--- src/rtl/pipe_hazard_ctrl.sv ---
// rtl/pipe_hazard_ctrl.sv - pipeline stall/bubble merge with registered flush sequencer
// Optional performance counters are built when PIPE_PERF_CNT_EN is defined.
module pipe_hazard_ctrl #(
    parameter int STAGES       = 6,
    parameter int FLUSH_CYCLES = 1,
    parameter int CNT_W        = 32
) (
    input  logic              clk,
    input  logic              rst,
    input  logic              rdy,
    input  logic [STAGES-1:0] stall_req,
    input  logic [STAGES-1:0] flush_req,
    output logic [STAGES-1:0] stall,
    output logic [STAGES-1:0] bubble,
    output logic [STAGES-1:0] flush,
    output logic              flush_busy,
    output logic [CNT_W-1:0]  stall_cycles,
    output logic [CNT_W-1:0]  flush_events
);
    localparam int         IDX_W    = (STAGES > 2) ? $clog2(STAGES) : 1;
    localparam logic [3:0] CNT_INIT = 4'(FLUSH_CYCLES - 1);

    typedef enum logic {IDLE, FLUSH} state_t;

    state_t            state_q, state_d;
    logic [STAGES-1:0] mask_q, mask_d;
    logic [3:0]        cnt_q, cnt_d;
    logic [IDX_W-1:0]  src_q, src_d;

    logic              stall_any, flush_any, accept;
    logic [IDX_W-1:0]  stall_k, flush_m;
    logic [STAGES-1:0] stall_raw, bubble_raw, flush_new_mask;

    always_comb begin
        stall_any = 1'b0;
        stall_k   = '0;
        flush_any = 1'b0;
        flush_m   = '0;
        for (int i = 0; i < STAGES; i++) begin
            if (stall_req[i]) begin
                stall_any = 1'b1;
                stall_k   = IDX_W'(i);
            end
        end
        // bit 0 cannot redirect: nothing is younger than the PC stage
        for (int i = 1; i < STAGES; i++) begin
            if (flush_req[i]) begin
                flush_any = 1'b1;
                flush_m   = IDX_W'(i);
            end
        end
        stall_raw      = '0;
        bubble_raw     = '0;
        flush_new_mask = '0;
        for (int i = 0; i < STAGES; i++) begin
            if (stall_any && (IDX_W'(i) <= stall_k))      stall_raw[i]      = 1'b1;
            if (stall_any && (i == int'(stall_k) + 1))    bubble_raw[i]     = 1'b1;
            if (flush_any && (IDX_W'(i) < flush_m))       flush_new_mask[i] = 1'b1;
        end
    end

    // A request from an older stage supersedes the running flush; younger ones are already covered
    assign accept = rdy && flush_any && ((state_q == IDLE) || (flush_m > src_q));

    always_comb begin
        state_d = state_q;
        mask_d  = mask_q;
        cnt_d   = cnt_q;
        src_d   = src_q;
        if (accept) begin
            state_d = FLUSH;
            mask_d  = flush_new_mask;
            cnt_d   = CNT_INIT;
            src_d   = flush_m;
        end else if (rdy && (state_q == FLUSH)) begin
            if (cnt_q == 4'd0) begin
                state_d = IDLE;
                mask_d  = '0;
                src_d   = '0;
            end else begin
                cnt_d = cnt_q - 4'd1;
            end
        end
    end

    always_ff @(posedge clk or negedge rst) begin
        if (!rst) begin
            state_q <= IDLE;
            mask_q  <= '0;
            cnt_q   <= '0;
            src_q   <= '0;
        end else begin
            state_q <= state_d;
            mask_q  <= mask_d;
            cnt_q   <= cnt_d;
            src_q   <= src_d;
        end
    end

    always_comb begin
        stall  = '0;
        bubble = '0;
        flush  = '0;
        if (rst) begin
            if (!rdy) begin
                stall = '1;
            end else begin
                flush  = (state_q == FLUSH) ? mask_q : '0;
                stall  = stall_raw & ~flush;
                bubble = bubble_raw & ~flush;
            end
        end
    end

    assign flush_busy = (state_q == FLUSH);

`ifdef PIPE_PERF_CNT_EN
    logic [CNT_W-1:0] stall_cycles_q, stall_cycles_d;
    logic [CNT_W-1:0] flush_events_q, flush_events_d;

    always_comb begin
        stall_cycles_d = stall_cycles_q;
        flush_events_d = flush_events_q;
        if (rdy && (|stall) && (stall_cycles_q != {CNT_W{1'b1}}))
            stall_cycles_d = stall_cycles_q + 1'b1;
        if (accept && (flush_events_q != {CNT_W{1'b1}}))
            flush_events_d = flush_events_q + 1'b1;
    end

    always_ff @(posedge clk or negedge rst) begin
        if (!rst) begin
            stall_cycles_q <= '0;
            flush_events_q <= '0;
        end else begin
            stall_cycles_q <= stall_cycles_d;
            flush_events_q <= flush_events_d;
        end
    end

    assign stall_cycles = stall_cycles_q;
    assign flush_events = flush_events_q;
`else
    assign stall_cycles = '0;
    assign flush_events = '0;
`endif

endmodule

--- config.mk ---
export PLATFORM = ihp-sg13g2
export DESIGN_NAME = pipe_hazard_ctrl
export DESIGN_NICKNAME = d
export VERILOG_FILES = /design/src/rtl/pipe_hazard_ctrl.sv
export SDC_FILE = /design/constraint.sdc
export NUM_CORES = 1
export LEC_CHECK = 0
export BUFFER_PORTS_ARGS = -buffer_cell sg13g2_buf_2
export CELL_PAD_IN_SITES_DETAIL_PLACEMENT = 1
export CELL_PAD_IN_SITES_GLOBAL_PLACEMENT = 2
export CORE_MARGIN = 18
export CORE_UTILIZATION = 22
export DETAILED_ROUTE_END_ITERATION = 8
export PLACE_DENSITY = 0.85
export SYNTH_ARGS = -nofsm -noshare
export SYNTH_HDL_FRONTEND = slang
export SYNTH_SLANG_ARGS = --single-unit
--- constraint.sdc ---
create_clock -name clk -period 3.25 [get_ports clk]
set_clock_uncertainty 0.1 [all_clocks]
set_input_delay 0.975 -clock clk [delete_from_list [all_inputs] [get_ports clk]]
set_output_delay 0.975 -clock clk [all_outputs]
set_load 0.02 [all_outputs]
# After elaboration in Yosys (flattened, before gate mapping)
# Index checks and enable logic that the tools add are counted.
# word_totals
output_inout_bits,83
wordCells,113
inputBits,15
reg_bits,14
# classes
mux,58
addsub,2
magnitude_cmp,12
bitwise,4
reduce_logical,27
n_eq_ne,6
# op_table
op,count
$eq 3x32->1 const A,2
$mux 6,10
$mux 1,34
$eq 2x32->1 const A,1
$eq 4x32->1 const A,1
$logic_not 32->1,1
$mux 3,9
$logic_and 1x1->1,20
$and 6x6->6,2
$mux 4,3
$le 2x3->1 const A,2
$le 3x3->1 const A,2
$lt 1x3->1 const A,2
$lt 2x3->1 const A,2
$lt 3x3->1 const A,2
$not 6->6,1
$add 3x1->4 const B,1
$eq 3x4->1 const A,1
$logic_not 4->1,1
$mux 2,2
$reduce_and 2->1,2
$reduce_bool 2->1,2
$sub 4x1->4 const B,1
$gt 3x3->1,1
other kinds (4),4

# Longest topological paths before layout
# depth
ltp_word,12
ltp_mapped,7
mapped_depth_nobuf,6

# Least setup slack after synthesis
# Ideal clock, no wire load.
# synth_timing
kind,input to output
from,input stall_req[5]
to,output stall[0]
required_time_ps,2175
setup_slack_ps,553
arrival_time_ps,1622
n_path_buf,0
path_stages,6
path_cell_list,nor3_1 nor2b_1 nor2b_1 nand2b_1 nand2_1 a21oi_1
# synth_between
elab_chain_len,5
# synth_rtl
item,line_no,rtl
from (decl),11,"input logic [STAGES-1:0] stall_req,"
$mux 1,40,if (stall_req[i]) begin
$mux 1,56,if (stall_any && (IDX_W'(i) <= stall_k)) stall_raw[i] = 1'b1;
$and 6x6->6,109,stall = stall_raw & ~flush;
$mux 6,105,if (!rdy) begin
$mux 6,104,if (rst) begin
to (decl),13,"output logic [STAGES-1:0] stall,"
# No other way between the ends.

# Worst setup path in the final report
# Same ends and word-level chain as after synthesis.

==> flow_summary_export.csv <==
group,metric,value,unit
pwr,netSwitchingFraction,34.54,%
timing,layout_setup_ws,317.0,ps
layout,fin_area,2212,µm²
global_route,grt_usage,3.841,%
placed_design,placed_area,2163,µm²
floorplan,num_io_pins,98,
job,maxCapViolations,0,
detailed_routing,first_iter_violations,46,
synth,avgSynthCellArea,11.16,µm²
detailed_routing,drc,0,
pwr,switchingPower,0.1784,mW
layout,drive_gt1_share,17.16,%
clocking,cts_tree,"done",
clocking,cts_hold_buf,0,
clocking,clk_latency,170,ps
pwr,cellPowerDensity,233.5,nW/µm²
synth,yosysWarningCount,1,
timing,fmax,0.3410,GHz
detailed_routing,viasPerCell,4.338,
layout,diodes,0,
synth,syn_area,1898,µm²
floorplan,die_x,128.9,µm
synth,post-synth-top-area-cell,"dfrbpq_1",
clocking,h-tree-depth,1,
clocking,clk_path_buf_depth,2,
floorplan,taps,0,
synth,synth.area.top_cells,"dfrbpq_1 (28%), buf_1 (26%), and2_1 (4.8%), mux2_1 (4.8%), a21oi_1 (3.8%)",
synth,synth-xor-area-share,0,%
hold_path,hold_path_class,"flip-flop to flip-flop",
timing,max_slew.worst_pin.slew,258.4,ps
floorplan,core_area,8404,µm²
synth,synth_top_area_share,28.40,%
setup_path,startpoint_type,"primary input",
detailed_routing,dr.pass1.iters,4,
timing,hold_slack,206.7,ps
synth,synth_cells,170,
detailed_routing,ant_nets,0,
clocking,cts-root-buf,"buf_4",
timing,fin_crit_sh,90.24,%
synth,synth-simple-area-share,27.34,%
timing,finalCriticalPeriod,2933,ps
layout,multi_input_area,794.7,µm²
timing,max_slew_margin,89.69,%
placed_design,gp_congestion,0.5262,
setup_path,crit_type,"primary input to output port",
layout,n_fill_cell,672,
pwr,combPwrFrac,38.5,%
detailed_routing,totalWireLength,4930,µm
layout,nNetsFinal,220,
pwr,power.internal,0.3376,mW
placed_design,portBuffers,30,
pwr,leakage,370.9,nW
clocking,post_cts_resized,0,
clocking,clk_pin_slew,40,ps
timing,hold_viol_final,0,
setup_path,crit_arrival,1860,ps
synth,synth_compound_area_share,9.748,%
timing,setup_violations,0,
global_route,grt_pass1_vias,1052,
global_route,grt_max_degree,9,
setup_path,cp_data_required_time,2170,ps
floorplan,initial_core_util,22.58,%
placed_design,pre_cts_ws,325.8,ps
synth,synth_cell_types,24,
timing,final.setup.tns,0,ps
timing,drv_fanout,0,
floorplan,die-area,16610,µm²
timing,finalMaxSlewViolations,0,
global_route,grt_antenna_before_repair,0,
clocking,clock_sinks,11,
synth,synth_comb_area_leader,"buffers and inverters",
floorplan,placementRows,24,
layout,seq_area,538.9,µm²
setup_path,endpoint_kind,"output port",
synth,ys_seq_area_share,28.40,%
synth,synth-seq-cells,11,
placed_design,dpl.hpwl,4348,µm
floorplan,fp.dieH,128.9,µm
pwr,p_seq_share,48.6,%
setup_path,path_max_fanout,4,
detailed_routing,wire_per_inst,24.17,µm
timing,rsz0062_at_grt,"false",
status,status,"complete, no violations",
layout,area_growth,16.54,%
pwr,ir_worst_vdd,1159,µV
clocking,cts_setup_buffers,0,
synth,synthMuxAreaShare,4.780,%
global_route,overflow,0,
detailed_routing,vias,885,
pwr,clkPwrFrac,12.9,%
clocking,cts_made_buffers,3,
global_route,grt_pass1_wl,7020,µm
==> cell usage after synthesis, drive strengths merged <==
| library cell | n |
|---|---|
| buf | 69 |
| dfrbpq | 11 |
| and2 | 10 |
| nand2 | 10 |
| inv | 9 |
| a21oi | 8 |
| nor2 | 8 |
| nor2b | 7 |
| o21ai | 7 |
| nand2b | 6 |
| and4 | 5 |
| mux2 | 5 |
| nor3 | 5 |
| a22oi | 2 |
| or2 | 2 |
| a21o | 1 |
| a221oi | 1 |
| and3 | 1 |
| nor4 | 1 |
| or3 | 1 |
| tielo | 1 |
==> final timing paths <==
path                               from        end  slack (ps)  cells past startpoint
max                        stall_req[5]   stall[0]         320                      8
min                            cnt_q[3]   cnt_q[3]         210                      1
max reg2reg                    src_q[1]  mask_q[2]        1830                      6
min reg2reg                    cnt_q[3]   cnt_q[3]         210                      1
max in group asynchronous           rst   cnt_q[2]        1710                      3
min in group asynchronous           rst  mask_q[2]        1070                      2
==> final cells by class <==
type	count	area share [%]
multi-input cells	80	35.93
inverters	9	2.215
flip-flops and latches	11	24.36
repair buffers	34	13.62
tie cells	66	21.66
clock buffers	3	1.969
clock inverters	1	0.2461
==> registers in the layout, summed over array words and instances, names as in the netlist <==
signal / count
cnt_q: 4
flush_busy: 1
mask_q: 4
src_q: 2
==> power groups by stage <==
| stage | clock network, mW | logic [mW] | registers [mW] |
|---|---|---|---|
| 6_report | 0.0664 | 0.199 | 0.251 |
| 5_1_grt | 0.0730 | 0.223 | 0.255 |
| 4_1_cts | 0.0685 | 0.197 | 0.252 |
| 3_5_place_dp | 0 | 0.197 | 0.254 |
| 3_3_place_gp | 0 | 0.192 | 0.253 |
| 2_1_floorplan | 0 | 0.162 | 0.249 |
==> layer usage <==
| metal | vias to the layer above | global-route usage [%] | routed length, µm |
|---|---|---|---|
| Metal5 | - | 0 | 0 |
| Metal4 | 0 | 0 | 5 |
| Metal3 | 2 | 6.557 | 2364 |
| Metal2 | 391 | 9.083 | 2560 |
| Metal1 | 492 | - | - |
==> per-stage QoR <==
step / utilization [%] / power, mW / cells
global placement: 25.73 / 0.4454 / 200
detailed placement: 25.73 / 0.4512 / 200
global route: 26.32 / 0.5516 / 204
CTS: 26.32 / 0.5178 / 204
floorplan: - / 0.4108 / 235
finish: 26.32 / 0.5164 / 204
==> logic make-up (layout without fill, tap and decap cells) <==
family                 Yosys count  count (layout)
other                            1              66
and+or+nand+nor                 56              56
DFF                             11              11
muxes                            5               5
AOI/OAI and AO/OA               19              19
buffers and inverters           78              47
==> cell usage in the layout, fill, tap and decap left out, types with 2 or more instances in the layout <==
cell type / n
a22oi_1: 2
nand2b_1: 6
buf_1: 4
a21oi_1: 8
tielo: 66
buf_2: 30
and4_1: 5
buf_4: 3
inv_1: 10
nor2_1: 7
or2_1: 2
nor2b_1: 6
mux2_1: 5
dfrbpq_1: 11
and2_1: 10
nand2_1: 10
o21ai_1: 7
nor3_1: 5
==> critical path: stages <==
cell      delay, ps
buf_2            80
nor3_1          180
nor2b_1         180
nor2b_1         160
nand2b_1         80
nand2_1          40
a21oi_1          60
buf_2           100
(Power assumes the default switching activity.)
